## src/rtl/muldiv_ctrl_if.sv

```systemverilog
// Request/response bundle between the execute stage and the RV64M
// multiply/divide engine.
interface muldiv_ctrl_if;
  logic        req_valid_i;
  logic        mul_en_i;
  logic [63:0] rs1_data_i;
  logic [63:0] rs2_data_i;
  logic        rs1_sign_i;
  logic        rs2_sign_i;
  logic        flush_i;
  logic        resp_ack_i;
  logic        resp_valid_o;
  logic [63:0] data_1_o;
  logic [63:0] data_2_o;
  logic        stall_o;
  logic        busy_o;

  modport master (
    output req_valid_i, mul_en_i,
    output rs1_data_i, rs2_data_i,
    output rs1_sign_i, rs2_sign_i,
    output flush_i, resp_ack_i,
    input  resp_valid_o, data_1_o,
    input  data_2_o, stall_o, busy_o
  );

  modport slave (
    input  req_valid_i, mul_en_i,
    input  rs1_data_i, rs2_data_i,
    input  rs1_sign_i, rs2_sign_i,
    input  flush_i, resp_ack_i,
    output resp_valid_o, data_1_o,
    output data_2_o, stall_o, busy_o
  );
endinterface

```

## src/rtl/muldiv_ctrl.sv

```systemverilog
// RV64M iterative multiply/divide engine, 1 bit per cycle.
// Optional MULDIV_FAST_SPECIAL_EN: div-by-zero / signed overflow skip CALC.
module muldiv_ctrl (
  input  logic          clk,
  input  logic          rst,
  muldiv_ctrl_if.slave  bus
);

  typedef enum logic [1:0] {
    IDLE,
    CALC,
    FIX,
    DONE
  } state_e;

  state_e       state;
  logic [5:0]   cnt;
  logic         mul_q;
  logic         neg_res;
  logic         neg_rem;
  logic         dz;
  logic [127:0] opa;
  logic [63:0]  opb;
  logic [127:0] acc;
  logic         resp_valid;
  logic [63:0]  d1;
  logic [63:0]  d2;

  logic         neg1;
  logic         neg2;
  logic [63:0]  abs1;
  logic [63:0]  abs2;
  logic         zero_in;
  logic         fast_hit;
  logic [127:0] mul_nxt;
  logic [64:0]  rem_sh;
  logic         ge;
  logic [63:0]  rem_dif;
  logic [127:0] prod_neg;
  logic [63:0]  quo_fix;
  logic [63:0]  rem_fix;

  always_comb begin
    neg1    = bus.rs1_sign_i & bus.rs1_data_i[63];
    neg2    = bus.rs2_sign_i & bus.rs2_data_i[63];
    abs1    = neg1 ? 64'd0 - bus.rs1_data_i : bus.rs1_data_i;
    abs2    = neg2 ? 64'd0 - bus.rs2_data_i : bus.rs2_data_i;
    zero_in = (bus.rs2_data_i == 64'd0);
    fast_hit = 1'b0;
`ifdef MULDIV_FAST_SPECIAL_EN
    fast_hit = !bus.mul_en_i &&
      (zero_in ||
       (bus.rs1_sign_i && bus.rs2_sign_i &&
        bus.rs1_data_i == 64'h8000_0000_0000_0000 &&
        bus.rs2_data_i == 64'hFFFF_FFFF_FFFF_FFFF));
`endif
    mul_nxt  = opb[0] ? acc + opa : acc;
    rem_sh   = {acc[63:0], opa[63]};
    ge       = (rem_sh >= {1'b0, opb});
    rem_dif  = rem_sh[63:0] - opb;
    prod_neg = 128'd0 - acc;
    // Divide-by-zero quotient stays all ones; remainder keeps dividend sign
    quo_fix  = (neg_res && !dz) ? 64'd0 - opa[63:0] : opa[63:0];
    rem_fix  = neg_rem ? 64'd0 - acc[63:0] : acc[63:0];
  end

  always_ff @(posedge clk or negedge rst) begin
    if (!rst) begin
      state      <= IDLE;
      cnt        <= 6'd0;
      mul_q      <= 1'b0;
      neg_res    <= 1'b0;
      neg_rem    <= 1'b0;
      dz         <= 1'b0;
      opa        <= 128'd0;
      opb        <= 64'd0;
      acc        <= 128'd0;
      resp_valid <= 1'b0;
      d1         <= 64'd0;
      d2         <= 64'd0;
    end else if (bus.flush_i) begin
      state      <= IDLE;
      cnt        <= 6'd0;
      resp_valid <= 1'b0;
    end else begin
      unique case (state)
        IDLE: begin
          if (bus.req_valid_i) begin
            mul_q   <= bus.mul_en_i;
            neg_res <= neg1 ^ neg2;
            neg_rem <= neg1;
            dz      <= zero_in;
            cnt     <= 6'd0;
            acc     <= 128'd0;
            opa     <= {64'd0, abs1};
            opb     <= abs2;
            if (fast_hit) begin
              state      <= DONE;
              resp_valid <= 1'b1;
              d1 <= zero_in ? 64'hFFFF_FFFF_FFFF_FFFF
                            : 64'h8000_0000_0000_0000;
              d2 <= zero_in ? bus.rs1_data_i : 64'd0;
            end else begin
              state <= CALC;
            end
          end
        end
        CALC: begin
          if (mul_q) begin
            acc <= mul_nxt;
            opa <= opa << 1;
            opb <= opb >> 1;
          end else begin
            acc[63:0] <= ge ? rem_dif : rem_sh[63:0];
            opa[63:0] <= {opa[62:0], ge};
          end
          cnt <= cnt + 6'd1;
          if (cnt == 6'd63) state <= FIX;
        end
        FIX: begin
          if (mul_q) begin
            d1 <= neg_res ? prod_neg[63:0] : acc[63:0];
            d2 <= neg_res ? prod_neg[127:64] : acc[127:64];
          end else begin
            d1 <= quo_fix;
            d2 <= rem_fix;
          end
          resp_valid <= 1'b1;
          state      <= DONE;
        end
        DONE: begin
          if (bus.resp_ack_i) begin
            state      <= IDLE;
            resp_valid <= 1'b0;
          end
        end
        default: state <= IDLE;
      endcase
    end
  end

  assign bus.resp_valid_o = resp_valid;
  assign bus.data_1_o     = d1;
  assign bus.data_2_o     = d2;
  assign bus.busy_o       = (state != IDLE);
  assign bus.stall_o      = bus.req_valid_i && (state != DONE);

endmodule

```

## src/flat_wrapper.sv

```systemverilog
// flat-port wrapper written by rule: the top's interface ports become plain ports
module muldiv_ctrl_flat 
  (clk, rst, bus_req_valid_i, bus_mul_en_i, bus_rs1_data_i, bus_rs2_data_i, bus_rs1_sign_i, bus_rs2_sign_i, bus_flush_i, bus_resp_ack_i, bus_resp_valid_o, bus_data_1_o, bus_data_2_o, bus_stall_o, bus_busy_o);
  muldiv_ctrl_if bus_i ();
  input  logic clk;
  input  logic rst;
  input wire logic [$bits(bus_i.req_valid_i)-1:0] bus_req_valid_i;
  input wire logic [$bits(bus_i.mul_en_i)-1:0] bus_mul_en_i;
  input wire logic [$bits(bus_i.rs1_data_i)-1:0] bus_rs1_data_i;
  input wire logic [$bits(bus_i.rs2_data_i)-1:0] bus_rs2_data_i;
  input wire logic [$bits(bus_i.rs1_sign_i)-1:0] bus_rs1_sign_i;
  input wire logic [$bits(bus_i.rs2_sign_i)-1:0] bus_rs2_sign_i;
  input wire logic [$bits(bus_i.flush_i)-1:0] bus_flush_i;
  input wire logic [$bits(bus_i.resp_ack_i)-1:0] bus_resp_ack_i;
  output wire logic [$bits(bus_i.resp_valid_o)-1:0] bus_resp_valid_o;
  output wire logic [$bits(bus_i.data_1_o)-1:0] bus_data_1_o;
  output wire logic [$bits(bus_i.data_2_o)-1:0] bus_data_2_o;
  output wire logic [$bits(bus_i.stall_o)-1:0] bus_stall_o;
  output wire logic [$bits(bus_i.busy_o)-1:0] bus_busy_o;
  assign bus_i.req_valid_i = bus_req_valid_i;
  assign bus_i.mul_en_i = bus_mul_en_i;
  assign bus_i.rs1_data_i = bus_rs1_data_i;
  assign bus_i.rs2_data_i = bus_rs2_data_i;
  assign bus_i.rs1_sign_i = bus_rs1_sign_i;
  assign bus_i.rs2_sign_i = bus_rs2_sign_i;
  assign bus_i.flush_i = bus_flush_i;
  assign bus_i.resp_ack_i = bus_resp_ack_i;
  assign bus_resp_valid_o = bus_i.resp_valid_o;
  assign bus_data_1_o = bus_i.data_1_o;
  assign bus_data_2_o = bus_i.data_2_o;
  assign bus_stall_o = bus_i.stall_o;
  assign bus_busy_o = bus_i.busy_o;
  muldiv_ctrl u_core (.clk(clk), .rst(rst), .bus(bus_i));
endmodule
```

## config.mk

```make
export PLATFORM = asap7
export DESIGN_NAME = muldiv_ctrl_flat
export DESIGN_NICKNAME = d
export VERILOG_FILES = /design/src/rtl/muldiv_ctrl_if.sv /design/src/rtl/muldiv_ctrl.sv /design/src/flat_wrapper.sv
export SDC_FILE = /design/constraint.sdc
export NUM_CORES = 2
export LEC_CHECK = 0
export ABC_AREA = 0
export BUFFER_PORTS_ARGS = -buffer_cell BUFx2_ASAP7_75t_R
export CORE_ASPECT_RATIO = 0.7
export CORE_MARGIN = 1
export CORE_UTILIZATION = 45
export CORNER = TC
export CTS_CLUSTER_DIAMETER = 50
export CTS_CLUSTER_SIZE = 30
export DETAILED_ROUTE_END_ITERATION = 16
export PLACE_DENSITY = 0.71
export SLEW_MARGIN = 20
export SYNTH_ARGS = -nofsm -noshare
export SYNTH_HDL_FRONTEND = slang
export SYNTH_SLANG_ARGS = --single-unit
```

## constraint.sdc

```tcl
# times in ps, capacitances in fF
create_clock -name clk -period 765 [get_ports clk]
set_clock_uncertainty 15 [all_clocks]
set_input_delay 153 -clock clk [delete_from_list [all_inputs] [get_ports clk]]
set_output_delay 153 -clock clk [all_outputs]
set_load 2 [all_outputs]
```

# --- Word level (Yosys, flattened, before mapping) ---
# Index checks and enable logic that the tools add are counted.
op_classes:
  add_sub_neg: 8
  n_lt_le_gt_ge: 1
  n_eq_ne: 12
  mux: 32
  n_bitwise: 4
  n_reduce_logical: 18
ops:
  columns: ["cell", "n"]
  rows:
  - ["2-to-1 mux 64 bit", 14]
  - ["one-hot mux 128 bit (2 select lines)", 2]
  - ["2-to-1 mux 128 bit", 3]
  - ["subtractor 1 x 64 -> 64 bit, first input constant", 4]
  - ["adder 128 bit", 1]
  - ["one-hot mux 64 bit (2 select lines)", 1]
  - ["subtractor 1 x 128 -> 128 bit, first input constant", 1]
  - [">= comparator 65 x 64 -> 1 bit", 1]
  - ["zero test 64 bit", 1]
  - ["subtractor 64 bit", 1]
  - ["2-to-1 mux 6 bit", 2]
  - ["one-hot mux 6 bit (2 select lines)", 1]
  - ["!= test 3 bit, second input constant", 3]
  - ["AND reduction 3 bit", 3]
  - ["2-to-1 mux 2 bit", 4]
  - ["one-hot mux 2 bit (4 select lines)", 1]
  - ["AND reduction 4 bit", 2]
  - ["adder 6 x 1 -> 6 bit, second input constant", 1]
  - ["== test 6 bit, second input constant", 1]
  - ["AND reduction 2 bit", 3]
  - ["nonzero test 3 bit", 2]
  - ["AND reduction 5 bit", 1]
  - ["== test 2 bit, second input constant", 2]
  - ["!= test 2 x 1 -> 1 bit, second input constant", 2]
  - ["other kinds (12)", 18]
totals:
  ff_bits: 461
  in_bits: 136
  output_inout_bits: 131
  wordCells: 89

# --- Longest topological paths before layout ---
depth:
  word_depth: 4
  mapped_depth: 15

# --- Worst setup path after synthesis ---
# Ideal clock, no wire load.
synth_timing:
  path_kind: "input to register"
  start: "in bus_rs2_data_i[4]"
  end: "reg u_core.opb[56]"
  setup_time_ps: 19.0
  arrival_ps: 598.7
  path_slack_ps: 132.3
  path_stages: 14
  cell_sequence: "OR5x1 OR4x1 OR5x1 BUFx3 OR3x1 BUFx3 OR4x1 OR3x1 OR2x2 BUFx6f OR5x1 INVx1 AO21x1 AO21x1"
synth_between:
  elab_chain_len: 4
synth_rtl:
  columns: ["item", "line_no", "source"]
  rows:
  - ["from (decl)", "flat_wrapper.sv:10", "input wire logic [$bits(bus_i.rs2_data_i)-1:0] bus_rs2_data_i;"]
  - ["subtractor 1 x 64 -> 64 bit", "muldiv_ctrl.sv:47", "abs2 = neg2 ? 64'd0 - bus.rs2_data_i : bus.rs2_data_i;"]
  - ["2-to-1 mux 64 bit", "muldiv_ctrl.sv:47", null]
  - ["2-to-1 mux 64 bit", "muldiv_ctrl.sv:88", "if (bus.req_valid_i) begin"]
  - ["one-hot mux 64 bit (2 select lines)", "muldiv_ctrl.sv:86", "unique case (state)"]
  - ["to (signal assigned)", "muldiv_ctrl.sv:96", "opb <= abs2;"]
  - ["to (signal assigned)", "muldiv_ctrl.sv:112", "opb <= opb >> 1;"]
  - ["to (decl)", "muldiv_ctrl.sv:23", "logic [63:0] opb;"]
# No other way between the ends. The select of a mux whose other input is x is not followed.
# A chain may end at the register's enable or synchronous reset.

# --- Worst setup path after layout ---
layout_timing:
  start: "reg u_core.acc[11]"
  end: "reg u_core.acc[37]"
layout_between:
  elab_chain_len: 4
  elab_cells_between_ends: 7
  cone_classes: "add/sub: 2; order compare: 1; mux: 4"
layout_rtl:
  columns: ["item", "line_no", "source"]
  rows:
  - ["from (decl)", "muldiv_ctrl.sv:24", "logic [127:0] acc;"]
  - ["from (signal assigned)", "muldiv_ctrl.sv:110", "acc <= mul_nxt;"]
  - ["from (signal assigned)", "muldiv_ctrl.sv:114", "acc[63:0] <= ge ? rem_dif : rem_sh[63:0];"]
  - ["adder 128 bit, or another cell as far along", "muldiv_ctrl.sv:57", "mul_nxt = opb[0] ? acc + opa : acc;"]
  - ["2-to-1 mux 128 bit / 2-to-1 mux 64 bit (equally long branches)", "muldiv_ctrl.sv:57, muldiv_ctrl.sv:114", null]
  - ["2-to-1 mux 64 bit (*)", "muldiv_ctrl.sv:109", "if (mul_q) begin"]
  - ["one-hot mux 128 bit (2 select lines) (*)", "muldiv_ctrl.sv:86", null]
# Every way passes the cells marked *; elsewhere a longest branch is shown, timed or not. The select of a mux whose other input is x is not followed.

==> reports/metrics.csv <==
stage,metric,value,unit
clock_tree,cts_tree,done,
final_layout,stdcell_count,7045,
floorplanning,start_util,45.29,%
pwr,combPwrFrac,69.8,%
clock_tree,cts-root-buf,BUFx16f,
synth,yosysTopAreaCellShare,22.18,%
status,status,finished clean,
grt,grt-ovfl-total,0,
hold_path,whs_path_depth,1,
synth,yosysMostFrequentCell,AO21x1,
synth,ys_seq_area_share,22.18,%
final_layout,drive_above_1_share,39.90,%
clock_tree,cts_setup_buffers,0,
critical_path,arrival,720,ps
critical_path,regToRegStartpoint,u_core.acc[11],
synth,ys_ff_latch,461,
pwr,pwr_density_cell,6738,mW/mm2
drt,wl_per_cell,3.738,um
sta,max_slew.worst_pin.slew,259.8,ps
clock_tree,clock_sinks,461,
pwr,p_leak,685.9,nW
placed_design,dpl.cell_count,7016,
clock_tree,worstSkewPairLatency,98,ps
sta,slew_headroom,18.81,%
grt,grt_pass1_wl,36160,um
critical_path,rrSetupSlack,109,ps
critical_path,critPathKind,flop to flop,
drt,ant_nets,0,
floorplanning,die_y,37.01,um
sta,whs,41.57,ps
synth,syn-cell-area,787.9,um2
critical_path,reg2reg_to,u_core.acc[37],
sta,fmax,1525,MHz
critical_path,worstSetupStartpointType,flop,
placed_design,portBuffers,266,
sta,finalSetupViolations,0,
critical_path,required,829,ps
synth,synth-async-reset-ratio,100.0,%
floorplanning,coreArea,0.001740,mm2
drt,wl_m3,9875,um
pwr,p_sw,2.644,mW
synth,synth_comb_area_leader,compound AO/OA/AOI/OAI gates,
synth,post_synth_fa_ha_maj_area_fraction,2.367,%
clock_tree,clk_pin_slew,26,ps
job,max_cap_violations,0,
drt,drt-m2-wl,9398,um
clock_tree,cts_resized,0,
synth,netlist_top_cells_count,"AO21x1, BUFx2, XNOR2x2",
sta,setup_tns,0,ps
drt,drc,0,
drt,firstDrtPassIters,5,
synth,synth-simple-area-share,23.63,%
drt,routed-wl-m4,6420,um
pwr,p_seq_share,21.3,%
floorplanning,io-pin-count,267,
grt,grt_util_all_layers,15.56,%
pwr,p_total,5.522,mW
placed_design,place.gp.congestion,0.6867,
pwr,intPower,2.877,mW
hold_path,worst_hold_path_type,flop to flop,
sta,min_period,655.9,ps
synth,ys_warn_count,1,
drt,routed_wl,26330,um
grt,grt_pass1_vias,54355,
pwr,irDropWorstVdd,2929,uV
synth,yosysUniqueCellTypes,46,
sta,rsz0062_at_grt,false,
sta,finalHoldViolCount,0,
placed_design,dp_hpwl,21150,um
pwr,swShare,47.89,%
hold_path,hp-start,u_core.bus.data_2_o[56],
critical_path,reg2reg_depth,12,
synth,syn_inst,6403,
grt,grt_max_degree,127,
clock_tree,h-tree-depth,1,
floorplanning,die_x,52.01,um
final_layout,n_fill_cell,8760,
synth,avgSynthCellArea,0.1230,um2
critical_path,cp_max_fo,33,
floorplanning,die_area,0.001925,mm2
synth,synth_top_cell_by_area,DFFASRHQNx1,
final_layout,fin_nets,6860,
synth,synthFlopType,DFFASRHQNx1,
floorplanning,num_rows,129,
sta,drv_slew,0,
clock_tree,clk_path_buf_depth,3,
clock_tree,cts_hold_buf,0,
hold_path,min_to,u_core.bus.data_2_o[56],
clock_tree,cts_buffers,19,
synth,synth_xor_area_share,15.44,%
final_layout,final_area,819.5,um2
drt,maxUsedRoutingLayer,M6,
final_layout,antennaDiodeCount,0,
drt,drtIter0Drc,2522,
drt,vias,68381,
drt,viasPerCell,9.706,
placed_design,dpl-instance-area,807.9,um2
critical_path,critPathCaptureType,flop,
sta,period_share,85.73,%
synth,synth_compound_area_share,29.30,%
pwr,pwr-share-clk,8.9,%
final_layout,syn_to_final_growth,4.014,%
synth,synthTopCellsByArea,"DFFASRHQNx1, XNOR2x2, AO21x1",
[how the worst max path moves through the flow]
stage                     cells after the start              start                 endpoint
after floorplan                              14  bus_rs2_data_i[4]           u_core.opb[56]
after global placement                       12  bus_rs2_data_i[1]           u_core.opb[59]
after detailed placement                     12  bus_rs2_data_i[0]           u_core.opb[59]
after CTS                                    13      u_core.acc[3]  u_core.bus.data_2_o[55]
after global routing                         13      u_core.acc[1]  u_core.bus.data_2_o[55]
final                                        12     u_core.acc[11]           u_core.acc[37]
[power by group through the flow]
stage	clock [mW]	combinational, mW	sequential (mW)
floorplan	0	3.42	0.860
global placement	0	3.71	1.16
detailed placement	0	3.73	1.17
CTS	0.489	3.74	1.15
global route	0.508	3.92	1.18
finish	0.489	3.85	1.18
[worst max-delay path, cell delays in order, from the launching register on]
cell         delay, ps
DFFASRHQNx1        113
INVx1               67
MAJx2               53
OR2x2               25
AO221x1             47
OA21x2              33
OR5x1               48
BUFx3               37
NAND2x1             22
BUFx3               51
OR3x1               35
XNOR2x2             37
AO21x1              20
[layout make-up]
type                    instances  area [um2]  share of cell area, %
well taps                     323       9.419                  1.149
repair buffers                375       32.88                  4.012
inverters                     376       16.50                  2.014
tie cells                     461       20.16                  2.460
clock inverters                 2      0.5540                0.06761
multi-input cells            5028       557.3                  68.00
clock buffers                  19       7.961                 0.9714
flip-flops and latches        461       174.8                  21.32
[cells in the final DEF (no fill, tap or decap), types with 67 or more instances in the layout]
cell	instances
MAJx2	139
OA211x2	270
XNOR2x2	511
AND2x2	462
OR2x2	193
TIEHIx1	461
BUFx3	80
AND4x1	211
BUFx2	265
AO221x1	67
XOR2x2	244
OAI21x1	281
OR3x1	310
INVx1	374
DFFASRHQNx1	461
OA21x2	387
AOI21x1	216
AND3x1	252
AO21x1	668
NOR2x1	89
NAND2x1	347
[flip-flops by register name (all words and copies together) (netlist names)]
register / count
u_core.bus.data_2_o: 64
u_core.mul_q: 1
u_core.opb: 64
u_core.neg_res: 1
u_core.cnt: 6
u_core.dz: 1
u_core.state: 2
u_core.bus.resp_valid_o: 1
u_core.acc: 128
u_core.neg_rem: 1
u_core.opa: 128
u_core.bus.data_1_o: 64
[metal layers]
metal	vias to the layer above	track usage (%)
M7	-	0
M6	0	0.1274
M5	90	1.784
M4	557	11.24
M3	7966	23.92
M2	37001	40.57
M1	22767	-
[per-stage QoR]
step,worst slack (ps),util (%)
after floorplan,132.3,-
after global placement,83.71,46.44
after detailed placement,79.36,46.44
after CTS,129.2,46.93
after global routing,109.0,47.11
final,109.1,47.11
[cells by family (layout without fill, tap and decap cells)]
| kind of cell | after synthesis | count (layout) |
|---|---|---|
| AO/OA/AOI/OAI | 2101 | 2101 |
| AND/OR/NAND/NOR | 2028 | 2028 |
| buffers and inverters | 913 | 772 |
| XOR/XNOR | 758 | 758 |
| flip-flops | 461 | 461 |
| adder cells (fa/ha/maj) | 141 | 141 |
| other | 1 | 461 |
Note: power is estimated with default switching activity, not from simulation.
